$ cat config.mk
export PLATFORM = asap7
export DESIGN_NAME = serial_negate_flat
export DESIGN_NICKNAME = d
export VERILOG_FILES = /design/src/rtl/serial_negate_if.sv /design/src/rtl/serial_negate.sv /design/src/flat_wrapper.sv
export SDC_FILE = /design/constraint.sdc
export NUM_CORES = 1
export LEC_CHECK = 0
export BUFFER_PORTS_ARGS = -buffer_cell BUFx2_ASAP7_75t_R
export CORE_UTILIZATION = 55
export CORNER = TC
export DETAILED_ROUTE_END_ITERATION = 10
export PLACE_DENSITY_LB_ADDON = 0.08
export SYNTH_ARGS = -nofsm -noshare
export SYNTH_HDL_FRONTEND = slang
export SYNTH_SLANG_ARGS = --single-unit
$ cat constraint.sdc
# times in ps, capacitances in fF
create_clock -name clk -period 330 [get_ports clk]
set_clock_uncertainty 15 [all_clocks]
set_input_delay 33 -clock clk [delete_from_list [all_inputs] [get_ports clk]]
set_output_delay 33 -clock clk [all_outputs]
set_load 10 [all_outputs]
$ cat src/rtl/serial_negate_if.sv
// Operand/result handshake bundle for the bit-serial negation unit.
// The master side supplies operands and consumes results; the slave side is the unit.
interface serial_negate_if #(
  parameter int size = 16
);
  logic            in_valid;
  logic            in_ready;
  logic [size-1:0] a;
  logic            out_valid;
  logic            out_ready;
  logic [size-1:0] r;
  logic            busy;

  modport master (
    output in_valid, a, out_ready,
    input  in_ready, out_valid, r, busy
  );

  modport slave (
    input  in_valid, a, out_ready,
    output in_ready, out_valid, r, busy
  );
endinterface

$ cat src/rtl/serial_negate.sv
// Bit-serial two's-complement negation: copy bits up to the first 1, invert the rest.
// Optional overflow flag (operand is the most negative value) enabled by SERIAL_NEGATE_OVF_EN.
module serial_negate #(
  parameter int size = 16
) (
  input  logic                clk,
  input  logic                rst,
  serial_negate_if.slave      bus
`ifdef SERIAL_NEGATE_OVF_EN
  ,
  output logic                ovf
`endif
);

  localparam int cw = $clog2(size);
  localparam logic [cw-1:0] last = cw'(size - 1);

  localparam logic [1:0] IDLE  = 2'd0;
  localparam logic [1:0] SHIFT = 2'd1;
  localparam logic [1:0] DONE  = 2'd2;

  logic [1:0]      state;
  logic [size-1:0] sreg;
  logic [size-1:0] r_q;
  logic [cw-1:0]   cnt;
  logic            seen_one;
  logic            out_bit;

  // The operand drains out of bit 0 while the result fills in from the top,
  // so after size shifts the same register holds -a in natural order.
  assign out_bit = seen_one ? ~sreg[0] : sreg[0];

  // NOTE: sequential state uses non-blocking assignments so every register
  // samples pre-edge values; blocking here would chain sreg/seen_one/r_q.
  always_ff @(posedge clk) begin
    if (rst) begin
      state    <= IDLE;
      sreg     <= '0;
      r_q      <= '0;
      cnt      <= '0;
      seen_one <= 1'b0;
    end else begin
      case (state)
        IDLE: begin
          if (bus.in_valid) begin
            sreg     <= bus.a;
            cnt      <= '0;
            seen_one <= 1'b0;
            state    <= SHIFT;
          end
        end
        SHIFT: begin
          sreg     <= {out_bit, sreg[size-1:1]};
          seen_one <= seen_one | sreg[0];
          cnt      <= cnt + cw'(1);
          if (cnt == last) begin
            r_q   <= {out_bit, sreg[size-1:1]};
            state <= DONE;
          end
        end
        DONE: begin
          if (bus.out_ready) state <= IDLE;
        end
        default: state <= IDLE;
      endcase
    end
  end

`ifdef SERIAL_NEGATE_OVF_EN
  // Last bit is 1 with no earlier 1: the operand is 100...0, which negates to itself.
  always_ff @(posedge clk) begin
    if (rst) begin
      ovf <= 1'b0;
    end else if (state == SHIFT && cnt == last) begin
      ovf <= sreg[0] & ~seen_one;
    end else if (state == DONE && bus.out_ready) begin
      ovf <= 1'b0;
    end
  end
`endif

  assign bus.in_ready  = (state == IDLE);
  assign bus.out_valid = (state == DONE);
  assign bus.busy      = (state != IDLE);
  assign bus.r         = r_q;

endmodule

$ cat src/flat_wrapper.sv
// flat-port wrapper written by rule: the top's interface ports become plain ports
module serial_negate_flat 
#(
  parameter int size = 16
)
  (clk, rst, bus_in_valid, bus_a, bus_out_ready, bus_in_ready, bus_out_valid, bus_r, bus_busy);
  serial_negate_if #(.size(size)) bus_i ();
  input  logic clk;
  input  logic rst;
  input wire logic [$bits(bus_i.in_valid)-1:0] bus_in_valid;
  input wire logic [$bits(bus_i.a)-1:0] bus_a;
  input wire logic [$bits(bus_i.out_ready)-1:0] bus_out_ready;
  output wire logic [$bits(bus_i.in_ready)-1:0] bus_in_ready;
  output wire logic [$bits(bus_i.out_valid)-1:0] bus_out_valid;
  output wire logic [$bits(bus_i.r)-1:0] bus_r;
  output wire logic [$bits(bus_i.busy)-1:0] bus_busy;
  assign bus_i.in_valid = bus_in_valid;
  assign bus_i.a = bus_a;
  assign bus_i.out_ready = bus_out_ready;
  assign bus_in_ready = bus_i.in_ready;
  assign bus_out_valid = bus_i.out_valid;
  assign bus_r = bus_i.r;
  assign bus_busy = bus_i.busy;
  serial_negate #(.size(size)) u_core (.clk(clk), .rst(rst), .bus(bus_i));
endmodule
$ cat asap7_excerpts/config.mk
# From asap7/config.mk (excerpt)
# The design's config.mk overrides what is set with ?=.
export DONT_USE_CELLS          = *x1p*_ASAP7* *xp*_ASAP7*
export DONT_USE_CELLS          += SDF* ICG*
export PLACE_DENSITY ?= 0.60
export MIN_ROUTING_LAYER       ?= M2
export MIN_CLK_ROUTING_LAYER   ?= M4
export MAX_ROUTING_LAYER       ?= M7
$ cat asap7_excerpts/tech.lef
# From asap7/lef/asap7_tech_1x_201209.lef (excerpt)
LAYER M1
  TYPE ROUTING ;
  DIRECTION VERTICAL ;
  PITCH 0.036 ;
  WIDTH 0.018 ;
END M1
LAYER M2
  TYPE ROUTING ;
  DIRECTION HORIZONTAL ;
  WIDTH 0.018 ;
  PITCH 0.045 0.036 ;
END M2
LAYER M3
  TYPE ROUTING ;
  DIRECTION VERTICAL ;
  PITCH 0.036 ;
  WIDTH 0.018 ;
END M3
LAYER M4
  TYPE ROUTING ;
  DIRECTION HORIZONTAL ;
  PITCH 0.048 ;
  WIDTH 0.024 ;
END M4
LAYER M5
  TYPE ROUTING ;
  DIRECTION VERTICAL ;
  PITCH 0.048 ;
  WIDTH 0.024 ;
END M5
LAYER M6
  TYPE ROUTING ;
  DIRECTION HORIZONTAL ;
  PITCH 0.064 ;
  WIDTH 0.032 ;
END M6
LAYER M7
  TYPE ROUTING ;
  DIRECTION VERTICAL ;
  PITCH 0.064 ;
  WIDTH 0.032 ;
  TYPE ROUTING ;
  DIRECTION VERTICAL ;
END M7
# From asap7/lef/asap7sc7p5t_28_R_1x_220121a.lef (excerpt)
SITE asap7sc7p5t
  CLASS CORE ;
  SIZE 0.054 BY 0.270 ;
END asap7sc7p5t
$ cat asap7_excerpts/setRC.tcl
# From asap7/setRC.tcl (excerpt)
# kohm/um and fF/um, for estimates until the routed wires are extracted.
set_layer_rc -layer M2 -resistance 4.62311E-02 -capacitance 1.84542E-01
set_layer_rc -layer M3 -resistance 3.63251E-02 -capacitance 1.53955E-01
set_layer_rc -layer M4 -resistance 2.03083E-02 -capacitance 1.89434E-01
set_layer_rc -layer M5 -resistance 1.93005E-02 -capacitance 1.71593E-01
set_layer_rc -layer M6 -resistance 1.18619E-02 -capacitance 1.76146E-01
set_layer_rc -layer M7 -resistance 1.25311E-02 -capacitance 1.47030E-01
set_wire_rc -signal -resistance 3.23151E-02 -capacitance 1.73323E-01
set_wire_rc -clock -resistance 5.13971E-02 -capacitance 1.44549E-01
$ cat asap7_excerpts/cells.lib
/* Parts of the Liberty data used for synthesis and timing (excerpt, values as in the source).
   Cells: for some kinds of gate, the type with the most total area after synthesis of the first
   run. It also covers part of the worst setup path after synthesis of the first run. Delay tables
   are given for some arcs of that path, cut to the rows and columns near its slews and loads. Of an
   arc's conditions, only those that set its delay on the path are kept. All files have the units
   and conditions of the first. Other cells, attributes and tables are omitted. */
/* asap7/lib/NLDM/asap7sc7p5t_AO_RVT_TT_nldm_211120.lib.gz */
library (asap7sc7p5t_AO_RVT_TT_nldm_211120) {
  delay_model : table_lookup;
  capacitive_load_unit (1,ff);
  leakage_power_unit : "1pW";
  time_unit : "1ps";
  voltage_unit : "1V";
  nom_temperature : 25;
  nom_voltage : 0.7;
  operating_conditions (PVT_0P7V_25C) {
    process : 1;
    temperature : 25;
    voltage : 0.7;
  }
  lu_table_template (delay_template_7x7_x1) {
    variable_1 : input_net_transition;
    variable_2 : total_output_net_capacitance;
  }
  cell (AOI21x1_ASAP7_75t_R) {
    area : 0.11664;
    pin (Y) {
      direction : output;
      function : "(!A1 * !B) + (!A2 * !B)";
      timing () {
        related_pin : "B";
        timing_sense : negative_unate;
        timing_type : combinational;
        when : "(A1 * !A2)";
        cell_rise (delay_template_7x7_x1) {
          index_1 ("10, 20");
          index_2 ("0.36, 0.72");
          values ( \
            "10.3047, 11.7541", \
            "13.0771, 14.8806" \
          );
        }
      }
    }
    pin (A1) {
      direction : input;
      capacitance : 1.11252;
    }
    pin (A2) {
      direction : input;
      capacitance : 0.963289;
    }
    pin (B) {
      direction : input;
      capacitance : 1.13437;
    }
  }
  cell (AOI221x1_ASAP7_75t_R) {
    area : 0.20412;
    leakage_power () {
      value : 109.734;
    }
    pin (Y) {
      direction : output;
      function : "(!A1 * !B1 * !C) + (!A1 * !B2 * !C) + (!A2 * !B1 * !C) + (!A2 * !B2 * !C)";
    }
    pin (A1) {
      direction : input;
      capacitance : 0.882277;
    }
    pin (A2) {
      direction : input;
      capacitance : 0.835462;
    }
    pin (B1) {
      direction : input;
      capacitance : 0.88196;
    }
    pin (B2) {
      direction : input;
      capacitance : 0.841105;
    }
    pin (C) {
      direction : input;
      capacitance : 0.869254;
    }
  }
}
/* asap7/lib/NLDM/asap7sc7p5t_INVBUF_RVT_TT_nldm_220122.lib.gz */
library (asap7sc7p5t_INVBUF_RVT_TT_nldm_211120) {
  lu_table_template (delay_template_7x7_x1) {
    variable_1 : input_net_transition;
    variable_2 : total_output_net_capacitance;
  }
  cell (BUFx6f_ASAP7_75t_R) {
    area : 0.1458;
    pin (Y) {
      direction : output;
      function : "A";
      timing () {
        related_pin : "A";
        timing_sense : positive_unate;
        timing_type : combinational;
        cell_fall (delay_template_7x7_x1) {
          index_1 ("20, 40");
          index_2 ("5.76, 11.52, 23.04");
          values ( \
            "23.4789, 27.2467, 33.9522", \
            "29.6023, 33.501, 40.2615" \
          );
        }
      }
    }
    pin (A) {
      direction : input;
      capacitance : 1.20287;
    }
  }
}
/* asap7/lib/NLDM/asap7sc7p5t_SEQ_RVT_TT_nldm_220123.lib */
library (asap7sc7p5t_SEQ_RVT_TT_nldm_220123) {
  lu_table_template (delay_template_7x7) {
    variable_1 : input_net_transition;
    variable_2 : total_output_net_capacitance;
  }
  cell (DFFHQNx1_ASAP7_75t_R) {
    area : 0.2916;
    leakage_power () {
      value : 229.737;
    }
    pin (QN) {
      direction : output;
      function : "IQN";
      timing () {
        related_pin : "CLK";
        timing_sense : non_unate;
        timing_type : rising_edge;
        cell_rise (delay_template_7x7) {
          index_1 ("5, 10");
          index_2 ("2.88, 5.76");
          values ( \
            "59.6949, 73.0025", \
            "61.4278, 74.7336" \
          );
        }
      }
    }
    pin (CLK) {
      direction : input;
      capacitance : 0.474736;
    }
    pin (D) {
      direction : input;
      capacitance : 0.558822;
    }
    ff (IQN,IQNN) {
      clocked_on : "CLK";
      next_state : "!D";
    }
  }
}
/* asap7/lib/NLDM/asap7sc7p5t_SIMPLE_RVT_TT_nldm_211120.lib.gz */
library (asap7sc7p5t_SIMPLE_RVT_TT_nldm_211120) {
  lu_table_template (delay_template_7x7_x1) {
    variable_1 : input_net_transition;
    variable_2 : total_output_net_capacitance;
  }
  cell (AND5x2_ASAP7_75t_R) {
    area : 0.2916;
    pin (Y) {
      direction : output;
      function : "(A * B * C * D * E)";
      timing () {
        related_pin : "E";
        timing_sense : positive_unate;
        timing_type : combinational;
        cell_fall (delay_template_7x7_x1) {
          index_1 ("10, 20, 40");
          index_2 ("5.76, 11.52, 23.04");
          values ( \
            "37.8645, 48.0414, 67.3174", \
            "41.3884, 51.5663, 70.8358", \
            "49.0581, 59.3141, 78.5742" \
          );
        }
      }
    }
    pin (A) {
      direction : input;
      capacitance : 0.997415;
    }
    pin (B) {
      direction : input;
      capacitance : 0.948971;
    }
    pin (C) {
      direction : input;
      capacitance : 0.977818;
    }
    pin (D) {
      direction : input;
      capacitance : 0.947618;
    }
    pin (E) {
      direction : input;
      capacitance : 0.934934;
    }
  }
  cell (NAND2x1_ASAP7_75t_R) {
    area : 0.08748;
    leakage_power () {
      value : 91.2355;
    }
    pin (Y) {
      direction : output;
      function : "(!A) + (!B)";
    }
    pin (A) {
      direction : input;
      capacitance : 0.990183;
    }
    pin (B) {
      direction : input;
      capacitance : 0.990331;
    }
  }
  cell (NOR2x2_ASAP7_75t_R) {
    area : 0.1458;
    pin (Y) {
      direction : output;
      function : "(!A * !B)";
      timing () {
        related_pin : "A";
        timing_sense : negative_unate;
        timing_type : combinational;
        cell_fall (delay_template_7x7_x1) {
          index_1 ("40, 80, 160");
          index_2 ("1.44, 2.88, 5.76");
          values ( \
            "18.053, 21.9103, 27.9938", \
            "24.284, 29.2631, 37.7358", \
            "32.8852, 39.7277, 51.1371" \
          );
        }
      }
    }
    pin (A) {
      direction : input;
      capacitance : 1.93079;
    }
    pin (B) {
      direction : input;
      capacitance : 2.05083;
    }
  }
  cell (OR3x1_ASAP7_75t_R) {
    area : 0.08748;
    pin (Y) {
      direction : output;
      function : "(A) + (B) + (C)";
      timing () {
        related_pin : "C";
        timing_sense : positive_unate;
        timing_type : combinational;
        cell_fall (delay_template_7x7_x1) {
          index_1 ("5, 10, 20");
          index_2 ("0.72, 1.44");
          values ( \
            "27.9606, 31.5357", \
            "29.074, 32.6708", \
            "31.1625, 34.7543" \
          );
        }
      }
    }
    pin (A) {
      direction : input;
      capacitance : 0.591509;
    }
    pin (B) {
      direction : input;
      capacitance : 0.553062;
    }
    pin (C) {
      direction : input;
      capacitance : 0.553348;
    }
  }
}
Word level (Yosys, flattened, before mapping):

Index checks and enable logic that the tools add are counted.

* output and inout bits: 19
* word-level logic and storage cells: 31
* bits in registers: 39
* bits of input ports: 20

* add/subtract/negate cells: 1
* bitwise gates (word level): 2
* eq/ne operators: 6
* multiplexer cells: 11
* reductions and logical operators: 6

Operators with widths (number)
* $pmux 16 s2: 1
* $mux 16: 1
* $pmux 4 s2: 1
* $mux 2: 3
* $pmux 2 s3: 1
* $add 4x1->4 const B: 1
* $eq 4x4->1 const B: 1
* $mux 4: 1
* $ne 2x2->1 const B: 2
* $reduce_and 2->1: 2
* $reduce_bool 2->1: 2
* $reduce_and 3->1: 1
* $eq 2x1->1 const B: 1
* $eq 2x2->1 const B: 1
* $logic_not 2->1: 1
* $mux 1: 2
* $ne 2x1->1 const B: 1
* $pmux 1 s2: 1
* $not 1->1: 1
* $or 1x1->1: 1

Longest topological paths before layout:

Gate-level depths: netlist of the first run.

* word-level depth: 3
* depth in mapped cells: 7
* gate-level depth less buffers: 4

Least setup slack after synthesis of the first run:

OpenSTA, ideal clock, no wires.

* kind: register -> register
* start point: register u_core.cnt[1]
* end point: register u_core.cnt[3]
* buffers on the path: 1
* setup time: 20.9 ps
* stages on the path, launching flop included: 6
* required time: 294.1 ps
* period minus slack after synthesis: 243.2 ps
* data arrival time: 207.3 ps
* path slack: 86.8 ps
* cell sequence: DFFHQNx1 NOR2x2 AND5x2 BUFx6f OR3x1 AOI21x1

* cells in the longest elaborated chain, start to end: 2

RTL lines
* from (decl): RTL line serial_negate.sv:25 `logic [cw-1:0] cnt;`
* from (signal assigned): RTL line serial_negate.sv:55 `cnt <= cnt + cw'(1);`
* $add 4x1->4: RTL line serial_negate.sv:55
* $pmux 4 s2: RTL line serial_negate.sv:43 `case (state)`

Every way passes these cells.
A chain may end at the register's enable or synchronous reset.

Final worst setup path of the first run:

* start point: register u_core.state[1]
* end point: output port bus_out_valid

* cells in the longest elaborated chain, start to end: 1

RTL lines
* from (decl): RTL line serial_negate.sv:22 `logic [1:0] state;`
* from (signal assigned): RTL line serial_negate.sv:37 `state <= IDLE;`
* from (signal assigned): RTL line serial_negate.sv:49 `state <= SHIFT;`
* from (signal assigned): RTL line serial_negate.sv:58 `state <= DONE;`
* $eq 2x2->1: RTL line serial_negate.sv:83 `assign bus.out_valid = (state == DONE);`
* to (decl): RTL line flat_wrapper.sv:14 `output wire logic [$bits(bus_i.out_valid)-1:0] bus_out_valid;`

Every way passes these cells.

Cells and area after synthesis of the first run, for the excerpt's cell types:

Instances and area
* DFFHQNx1: number 39, area 11.372 um^2
* AOI221x1: number 14, area 2.858 um^2
* NAND2x1: number 31, area 2.712 um^2
* BUFx6f: number 4, area 0.583 um^2
* AND5x2: number 1, area 0.292 um^2
* AOI21x1: number 2, area 0.233 um^2
* OR3x1: number 2, area 0.175 um^2
* NOR2x2: number 1, area 0.146 um^2
* types not in the excerpt (20): number 91, area 8.544 um^2
* total: number 185, area 26.915 um^2

Slew, load and delay along the worst setup path after synthesis of the first run:

OpenSTA, ideal clock, no wires.

* kind: register -> register
* launch clock arrival: 0.0 ps

Arcs
* DFFHQNx1: pins CLK to QN, edges rise to rise, input transition 0.0 ps, fanout 6, load 5.11 fF, arc delay 68.3 ps
* NOR2x2: pins A to Y, edges rise to fall, input transition 55.4 ps, fanout 3, load 2.24 fF, arc delay 22.8 ps
* AND5x2: pins E to Y, edges fall to fall, input transition 23.1 ps, fanout 6, load 7.11 fF, arc delay 45.0 ps
* BUFx6f: pins A to Y, edges fall to fall, input transition 29.5 ps, fanout 10, load 6.63 fF, arc delay 27.0 ps
* OR3x1: pins C to Y, edges fall to fall, input transition 12.8 ps, fanout 1, load 1.13 fF, arc delay 31.7 ps
* AOI21x1: pins B to Y, edges fall to rise, input transition 15.1 ps, fanout 1, load 0.56 fF, arc delay 12.6 ps

* data arrival time: 207.3 ps
* required time: 294.1 ps
* path slack: 86.7 ps

==> impl_results.md, run 1 <==
- Synth unique cells: 28
- P_leak: between 0.02 and 0.03 µW
- Mapped Area: between 20 and 30 µm²
- Number of cell rows: 25
- Fin. Hold Viols: 0
- Routed Antenna Nets: 0
- CTS clock-pin slew for the worst setup and hold paths: approximately 39 ps
- Top cell type's share of synthesized area: 42.3%
- Pre-CTS setup slack: roughly 61 ps
- Slew @ Worst Pin: 120 ps
- CTS Buf Count: 5
- # clock sinks: 39
- I/O Pins: 39
- ANT cells: 0
- Top FF cell, synth: DFFHQNx1
- Detailed Routing Iterations Pass 1: 4
- Final period util: between 80% and 90%
- GR Overflow Total: 0
- WL/cell: ~1.7 µm
- Initial Utilization: between 50 and 60%
- Data required, critical path: between 200 and 300 ps
- Largest net degree at the start of global routing: 31
- Relative slew slack: a little over three fifths
- Drt total wl: ~480 µm
- Syn Inst Count: roughly 190
- VDD IR max: between 1500 and 2000 µV
- Main area contributors after synthesis: DFFHQNx1 42%, AOI221x1 11%, NAND2x1 10%, OA211x2 7.8%, OA21x2 5.7%
- Outcome: finished clean
- Critical Path Sink Type: output pin
- Port bufs: 38
- Nets@finish: about 260
- Commonest non-fill, non-tap cells in the layout: 62 x BUFx2, 39 x DFFHQNx1, 31 x NAND2x1
- Kind of critical path: reg2out
- Placed cell count: 263
- Setup repair bufs after CTS: 0
- CTS HTree Levels: 2
- First-pass GRT wire length: 807 µm
- Clock Latency Late Sink: roughly 54 ps
- Drt first-iter violations: 20
- Share of layout cells above drive strength 1: roughly 47%
- Final Power: ~290 µW
- DRC: 0
- RePlAce Congestion: a little over 0.5
- DP Wirelength: between 300 and 400 µm
- Seq/Total Area, Yosys: a little over two fifths
- Type of origin of the critical path: register
- Die Ht: 9.00 µm
- Post-synth top area cell: DFFHQNx1
- Syn Area/Cell: 0.145 µm²
- Total GRT Usage: around 8%
- Final worst setup slack: between 40 and 50 ps
- F_max: about 3600 MHz
- Slew Limit Fails: 0
- Tmin final: 280 ps
- CTS resizes: 0
- # fillers: approximately 260
- Number of vias per cell: approximately 6.6
- Max cap viols: 0
- YS warnings: 1
- Vias in the first global route: roughly 1900
- Root buffer cell: BUFx2
- Horiz. Die Dim: roughly 9 µm
- Final Setup Violations: 0
- Die area: roughly 80 µm²
- Vias: 1905
- Clk buf depth: 2
- CTS tree: done
- Final Non-Filler Cells: 290
- CP arrival: between 200 and 250 ps
- Hold Crit Class: in2reg
- Mapped Nets: 205
- Synth Register Bits: 39
- P per Cell Area: a little under 9000 mW/mm²
- Area Overhead vs Synth: 19.1%
- Hold Slack: 4.53 ps
- Commonest non-fill, non-tap cell in the layout: BUFx2
- RSZ-0062 raised after global routing: no
- Asr flop ratio synth: 0%
- Crit path max fanout: 10
- Final setup TNS: 0 ps
- Core area: 47.0 µm²
[Yosys cell counts, types with 2 or more instances]
cell type	count
DFFHQNx1	39
NAND2x1	31
INVx1	22
OA211x2	18
OA21x2	15
AOI221x1	14
BUFx2	8
AND2x2	4
BUFx6f	4
OAI21x1	4
AND3x1	3
AO32x1	2
AOI211x1	2
AOI21x1	2
BUFx12f	2
OR3x1	2
OR5x1	2
[logic make-up after synthesis]
group                     count (synthesis)  share of synthesized area [%]
AOI/OAI and AO/OA                        60                           30.1
xor gates and xnor gates                  1                          0.596
buffers and inverters                    38                           10.5
DFF                                      39                           42.3
and+or+nand+nor                          47                           16.6
[state kept, by name (all words and copies together) (netlist names)]
signal           cells
u_core.seen_one      1
u_core.state         2
u_core.bus.r        16
u_core.cnt           4
u_core.sreg         16
[layer usage]
| layer | routed length [µm] | GRT usage [%] | share of wire (%) |
|---|---|---|---|
| M7 | 0 | 0 | 0 |
| M6 | 0 | 0 | 0 |
| M5 | 24 | 3.24 | 5.0 |
| M4 | 47 | 3.52 | 9.8 |
| M3 | 235 | 15.9 | 49 |
| M2 | 175 | 16.4 | 36 |
[worst max-delay path, stage by stage, from the launching register on]
cell,delay (ps)
DFFHQNx1,90
INVx1,25
AND2x2,27
BUFx2,35
[timing repair]
item,in CTS,in global routing
endpoints found under the hold margin,17,2
hold buffers,17,2
endpoints found under the setup margin,0,0
[final cells by class]
cell class,instances,area (µm²),area share [%]
multi-input combinational,108,12.7,39.7
sequential,39,11.4,35.5
timing repair buffer,62,4.71,14.7
tap,50,1.46,4.55
inverter,23,1.04,3.23
clock buffer,7,0.685,2.14
clock inverter,1,0.0729,0.227
[per-stage QoR]
stage | utilization, % | instance area (µm²)
4_1_cts | 67.9 | 31.9
5_1_grt | 68.2 | 32.1
6_report | 68.2 | 32.1
3_5_place_dp | 63.6 | 29.9
3_3_place_gp | 63.6 | 29.9
2_1_floorplan | - | 26.9
[power by group]
part	switching [µW]	internal (µW)
clock	47.0	34.8
sequential	8.04	148
combinational	25.4	22.7
[path summary, 6_finish.rpt]
kind | to | slack (ps) | depth (start not counted) | start
max | bus_out_valid | 50 | 3 | u_core.state[1]$_SDFFE_PP0P_
min reg2reg | u_core.cnt[3]$_SDFFE_PP0P_ | 45 | 1 | u_core.cnt[3]$_SDFFE_PP0P_
max reg2reg | u_core.bus.r[8]$_SDFFE_PP0P_ | 53 | 5 | u_core.state[0]$_SDFFE_PP0P_
min | u_core.sreg[6]$_SDFFE_PP0P_ | 5 | 4 | bus_a[6]
(Power assumes the default switching activity.)
==> inputs of run 2 (changes only) <==
--- a/config.mk
+++ b/config.mk
@@ -5,8 +5,9 @@
 export SDC_FILE = /design/constraint.sdc
 export NUM_CORES = 1
 export LEC_CHECK = 0
+export ABC_AREA = 1
 export BUFFER_PORTS_ARGS = -buffer_cell BUFx2_ASAP7_75t_R
-export CORE_UTILIZATION = 55
+export CORE_UTILIZATION = 51
 export CORNER = TC
 export DETAILED_ROUTE_END_ITERATION = 10
 export PLACE_DENSITY_LB_ADDON = 0.08
==> constraint.sdc (replaced) <==
# times in ps, capacitances in fF
create_clock -name clk -period 233 [get_ports clk]
set_clock_uncertainty 15 [all_clocks]
set_input_delay 23.3 -clock clk [delete_from_list [all_inputs] [get_ports clk]]
set_output_delay 23.3 -clock clk [all_outputs]
set_load 10 [all_outputs]
==> run 2 against run 1 <==
Die area up 16%. Register-to-register slack lost 51 ps. Highest routed layer unchanged. Sequential share of layout area is 6.6 points lower. Routed wire length up 8.3%. Non-clock buffer count up 30.
==> impl_results.md, run 2 <==
- Outcome: finished clean
- Syn Inst Count: 243
- Mapped Nets: approximately 260
- Number of cell rows: 28
- Data required, critical path: around 270 ps
- Clock Latency Late Sink: 53 ps
- # fillers: 349
- F_max: between 4000 and 5000 MHz
- Commonest non-fill, non-tap cell in the layout: BUFx2
- CP max-delay cell: DFFHQNx2
- CP arrival: about 270 ps
- Mapped Area: a little over 30 µm²
- Nets@finish: between 300 and 400
- I/O Pins: 39
- Share of layout cells above drive strength 1: between 30 and 40%
- CTS HTree Levels: 2
- Vias in the first global route: approximately 2100
- ANT cells: 0
- Clk buf depth: 2
- Port bufs: 38
- Most frequent cells after synthesis: 52 x AOI21x1, 43 x INVx1, 39 x DFFHQNx1, 33 x OAI21x1
- Die Ht: 9.69 µm
- Asr flop ratio synth: 0%
- Relative slew slack: between 70 and 80%
- Critical path's largest stage delay: between 70 and 80 ps
- Initial Utilization: a little over half
- RSZ-0062 raised after global routing: yes
- Number of vias per cell: between 5 and 6
- CTS tree: done
- Main area contributors after synthesis: DFFHQNx1 38%, AOI21x1 20%, OAI21x1 13%, INVx1 6.2%, NAND2x1 5.8%
- Fin. Hold Viols: 0
- CTS clock-pin slew for the worst setup and hold paths: between 30 and 40 ps
- Count leader, synth: AOI21x1
- Max cap viols: 0
- Detailed Routing Iterations Pass 1: 2
- Hold Crit Class: in2reg
- P per Cell Area: 11600 mW/mm²
- Final period util: 99.0%
- Commonest non-fill, non-tap cells in the layout: 75 x BUFx2, 52 x AOI21x1, 42 x INVx1
- # clock sinks: 39
- Die area: approximately 94 µm²
- Multi-input gate area: roughly 16 µm²
- VDD IR max: a little under 3000 µV
- GR Overflow Total: 0
- DP Wirelength: between 300 and 400 µm
- Worst-path cell chain: BUFx3 -> NAND2x2 -> BUFx10 -> NOR2x1 -> AOI21x1 -> AOI21x1
- Seq/Total Area, Yosys: 37.7%
- Final Setup Violations: 0
- YS warnings: 1
- CTS Buf Count: 5
- Core area: slightly below 60 µm²
- Synth unique cells: 20
- Type of origin of the critical path: register
- Routed Antenna Nets: 0
- Root buffer cell: BUFx2
- Vias: approximately 2200
- Drt total wl: 522 µm
- Pre-CTS setup slack: roughly 7 ps
- Kind of critical path: reg2reg
- P_leak: roughly 0.035 µW
- Critical Path Sink Type: register
- Final setup TNS: 0 ps
- RePlAce Congestion: 0.516
- Drt first-iter violations: 23
- First-pass GRT wire length: 880 µm
- Syn Area/Cell: roughly 0.12 µm²
- Synth Register Bits: 39
- Slew Limit Fails: 0
- Total GRT Usage: about 7%
- Slew @ Worst Pin: between 80 and 90 ps
- Post-synth top area cell: DFFHQNx1
- Top cell type's share of synthesized area: 37.7%
- Top FF cell, synth: DFFHQNx1
- Register area: 11.4 µm²
- Crit path max fanout: 28
- Final worst setup slack: 2.22 ps
- WL/cell: 1.36 µm
- Area Overhead vs Synth: 30.6%
- DRC: 0
- Horiz. Die Dim: about 9.7 µm
- Largest net degree at the start of global routing: 29
- Crit-path most repeated cell: AOI21x1
- Tmin final: about 230 ps
[run 2: changes by cell type in the layout (fill, tap and decap cells not counted), sizes merged, moves of 10 or more]
| cell | previous run | this run |
|---|---|---|
| AOI21 | 2 | 52 |
| AOI221 | 14 | 0 |
| BUF | 69 | 100 |
| INV | 24 | 44 |
| NOR2 | 2 | 22 |
| OA21 | 15 | 5 |
| OA211 | 18 | 0 |
| OAI21 | 4 | 33 |
[run 2: worst max-delay path: cells and delay by family (launching register included)]
kind | cells | cell delay (ps)
flops | 1 | 75
buf+inv | 2 | 67
simple gates | 2 | 38
compound gates | 2 | 28
[run 2: repair_timing]
| action | in CTS | in global routing |
|---|---|---|
| hold endpoints to repair | 19 | 0 |
| resized for setup | 10 | 3 |
| pin swaps | 0 | 1 |
| hold buffers | 35 | 0 |
| setup endpoints to repair | 3 | 28 |
| setup buffers | 2 | 8 |
[run 2: logic make-up (layout without fill, tap and decap cells)]
| group | count (synthesis) | in the layout | share of synthesized area (%) |
|---|---|---|---|
| buf+inv | 59 | 144 | 10.4 |
| compound gates | 94 | 94 | 35.9 |
| simple gates | 50 | 50 | 15.5 |
| xor+xnor | 1 | 1 | 0.531 |
| flops | 39 | 39 | 37.7 |
[run 2: layout make-up]
class	count	share of cell area [%]
Sequential cell	39	28.9
Timing Repair Buffer	92	19.5
Clock buffer	8	2.63
Multi-Input combinational cell	145	39.9
Tap cell	56	4.14
Inverter	44	4.99
[run 2: path summary, 6_finish.rpt]
check                                                   from                           end  slack (ps)  depth (start not counted)
worst min-delay path                                     rst    u_core.cnt[2]$_SDFFE_PP0P_           1                          5
worst max register to register  u_core.state[1]$_SDFFE_PP0P_   u_core.sreg[5]$_SDFFE_PP0P_           2                          6
worst min register to register  u_core.bus.r[9]$_SDFFE_PP0P_  u_core.bus.r[9]$_SDFFE_PP0P_          47                          3
worst max-delay path            u_core.state[1]$_SDFFE_PP0P_   u_core.sreg[5]$_SDFFE_PP0P_           2                          6
[run 2: metal layers]
| metal | part of all wire (%) | GRT usage [%] | wire length, µm |
|---|---|---|---|
| M2 | 41 | 15.3 | 216 |
| M4 | 5.6 | 2.36 | 29 |
| M5 | 3.8 | 2.46 | 20 |
| M6 | 0 | 0 | 0 |
| M7 | 0 | 0 | 0 |
| M3 | 49 | 14.1 | 256 |
[run 2: through the flow]
stage / hold slack [ps] / total power (µW) / utilization, % / instance area [µm²] / instances
6_report: 1.23 / 456 / 68.0 / 39.4 / 384
5_1_grt: 1.11 / 468 / 68.0 / 39.4 / 384
4_1_cts: 0.941 / 456 / 66.4 / 38.5 / 376
3_5_place_dp: 35.1 / 304 / 59.6 / 34.5 / 331
3_3_place_gp: 35.1 / 304 / 59.6 / 34.5 / 331
2_1_floorplan: 16.7 / 289 / - / 30.3 / 243
[run 2: report_power, final]
part           internal (µW)  total [µW]  switching (µW)
Sequential               208         214            6.63
Combinational           38.2        93.7            55.5
Clock                   79.8         148            68.3
Total                    326         456             130
==> inputs of run 3 (changes only) <==
--- a/config.mk
+++ b/config.mk
@@ -10,7 +10,9 @@
 export CORE_UTILIZATION = 51
 export CORNER = TC
 export DETAILED_ROUTE_END_ITERATION = 10
+export GPL_TIMING_DRIVEN = 0
 export PLACE_DENSITY_LB_ADDON = 0.08
+export SETUP_SLACK_MARGIN = 5.0
 export SYNTH_ARGS = -nofsm -noshare
 export SYNTH_HDL_FRONTEND = slang
 export SYNTH_SLANG_ARGS = --single-unit
==> run 3 against run 2 <==
Maximum frequency increased by 1.4%. Total power decreased by 12%. Clock power decreased by 39%. Count of clock-buffer cells in the layout decreased by 2. Routed wire length increased by 4.8%. Highest routed layer unchanged.
==> impl_results.md, run 3 (same netlist as run 2, synthesis figures left out) <==
- Nets@finish: around 350
- Drt total wl: 547 µm
- GR Overflow Total: 0
- Commonest non-fill, non-tap cells in the layout: 81 x BUFx2, 52 x AOI21x1, 43 x INVx1
- Initial Utilization: between 50 and 60%
- R2R Setup Slk: ~10 ps
- WL/cell: 1.41 µm
- Hold Crit Class: in2reg
- # clock sinks: 39
- Final Non-Filler Cells: around 390
- Vias: approximately 2300
- Combinational Power Share: between 20% and 30%
- Slew Limit Fails: 0
- Hold Slack: between 4 and 5 ps
- Clk buf depth: 2
- Clock Latency Late Sink: 53 ps
- WL M2: between 200 and 250 µm
- Slew @ Worst Pin: 71.7 ps
- Highest Signal Layer: M5
- Crit path max fanout: 3
- Fin area: just under 40 µm²
- Final Setup Violations: 0
- Max cap viols: 0
- Vias in the first global route: about 2200
- Number of vias per cell: 5.81
- Fin. Hold Viols: 0
- Core area: 58.0 µm²
- Share of layout cells above drive strength 1: between 30% and 40%
- Relative slew slack: 77.6%
- Largest net degree at the start of global routing: 12
- Root buffer cell: BUFx2
- Die area: ~94 µm²
- Placed cell count: between 300 and 400
- RePlAce Congestion: 0.530
- Pre-CTS setup slack: -17.8 ps
- M3 wire length: 275 µm
- I/O Pins: 39
- Routed Antenna Nets: 0
- CTS HTree Levels: 2
- Area Overhead vs Synth: 30.0%
- Net Sw Power: roughly 130 µW
- Seq pwr share: 53.6%
- Util after Layout: around 68%
- Number of cell rows: 28
- # fillers: around 350
- Die Ht: between 9 and 10 µm
- RSZ-0062 raised after global routing: yes
- Kind of critical path: reg2out
- CTS tree: done
- Port bufs: 38
- Clock Power Share: ~23%
- CTS Buf Count: 5
- Type of origin of the critical path: register
- Data required, critical path: around 190 ps
- Critical Path Sink Type: output pin
- M4 WL: between 30 and 40 µm
- Detailed Routing Iterations Pass 1: 3
- CP arrival: 189 ps
- First-pass GRT wire length: about 900 µm
- P per Cell Area: between 10000 and 15000 mW/mm²
- VDD IR max: 2710 µV
- Drt first-iter violations: 16
- Final worst setup slack: approximately 5.4 ps
- Outcome: finished clean
- P_leak: about 0.035 µW
- CTS clock-pin slew for the worst setup and hold paths: about 36 ps
- Placed cell area: 34.7 µm²
- Total GRT Usage: 7.40%
- DP Wirelength: 398 µm
- Final period util: between 90% and 100%
- Commonest non-fill, non-tap cell in the layout: BUFx2
- Tmin final: about 230 ps
- ANT cells: 0
- Switching Share: between 30% and 40%
- Horiz. Die Dim: 9.69 µm
- Int Pwr: approximately 270 µW
- F_max: about 4400 MHz
- DRC: 0
[run 3: changes by cell type in the layout (fill, tap and decap cells not counted), sizes merged]
cell,change
BUF,+4
INV,+1
[run 3: power groups by stage]
stage	Clock (µW)	Combinational [µW]	Sequential, µW
2_1_floorplan	0	66.5	223
3_3_place_gp	0	80.5	224
3_5_place_dp	0	80.7	224
4_1_cts	91.9	93.2	215
5_1_grt	96.6	100	215
6_report	90.4	95.7	215
[run 3: per-layer routing]
layer	vias to the layer above	global-route usage, %
M7	-	0
M6	0	0
M4	28	2.40
M2	1204	15.7
M3	82	15.4
M1	946	-
M5	0	2.33
[run 3: per-stage QoR]
step | power, µW | setup TNS, ps
after detailed placement | 305 | -279
after global placement | 304 | -241
after floorplan | 290 | 0
final | 401 | 0
after global routing | 412 | -2.87
after CTS | 400 | 0
[run 3: repair_timing]
action                                  CTS  global route
pin swaps                                 2             3
setup buffers                             7             4
resized for setup                        10             6
endpoints found under the setup margin   39            21
endpoints found under the hold margin    26             0
hold buffers                             35             0
[run 3: worst max-delay path, stage by stage (launching register included)]
cell and delay, ps:
DFFHQNx2 72, AND2x2 30, INVx1 11, BUFx6f 23
[run 3: cell type report]
cell class                      count  area, µm²  share of cell area [%]
Multi-Input combinational cell    145       15.7                    40.1
Sequential cell                    39       11.4                    29.0
Timing Repair Buffer               84       6.59                    16.8
Inverter                           44       1.94                    4.94
Tap cell                           56       1.63                    4.16
Buffer                             14       1.47                    3.75
Clock buffer                        6      0.437                    1.11
Clock inverter                      1     0.0729                   0.186
[run 3: worst paths after layout]
| path | startpoint | to | cells after the start |
|---|---|---|---|
| min reg2reg | u_core.bus.r[14]$_SDFFE_PP0P_ | u_core.bus.r[14]$_SDFFE_PP0P_ | 3 |
| max reg2reg | u_core.state[0]$_SDFFE_PP0P_ | u_core.sreg[7]$_SDFFE_PP0P_ | 5 |
| min | bus_a[13] | u_core.sreg[13]$_SDFFE_PP0P_ | 5 |
| max | u_core.state[1]$_SDFFE_PP0P_ | bus_busy | 3 |
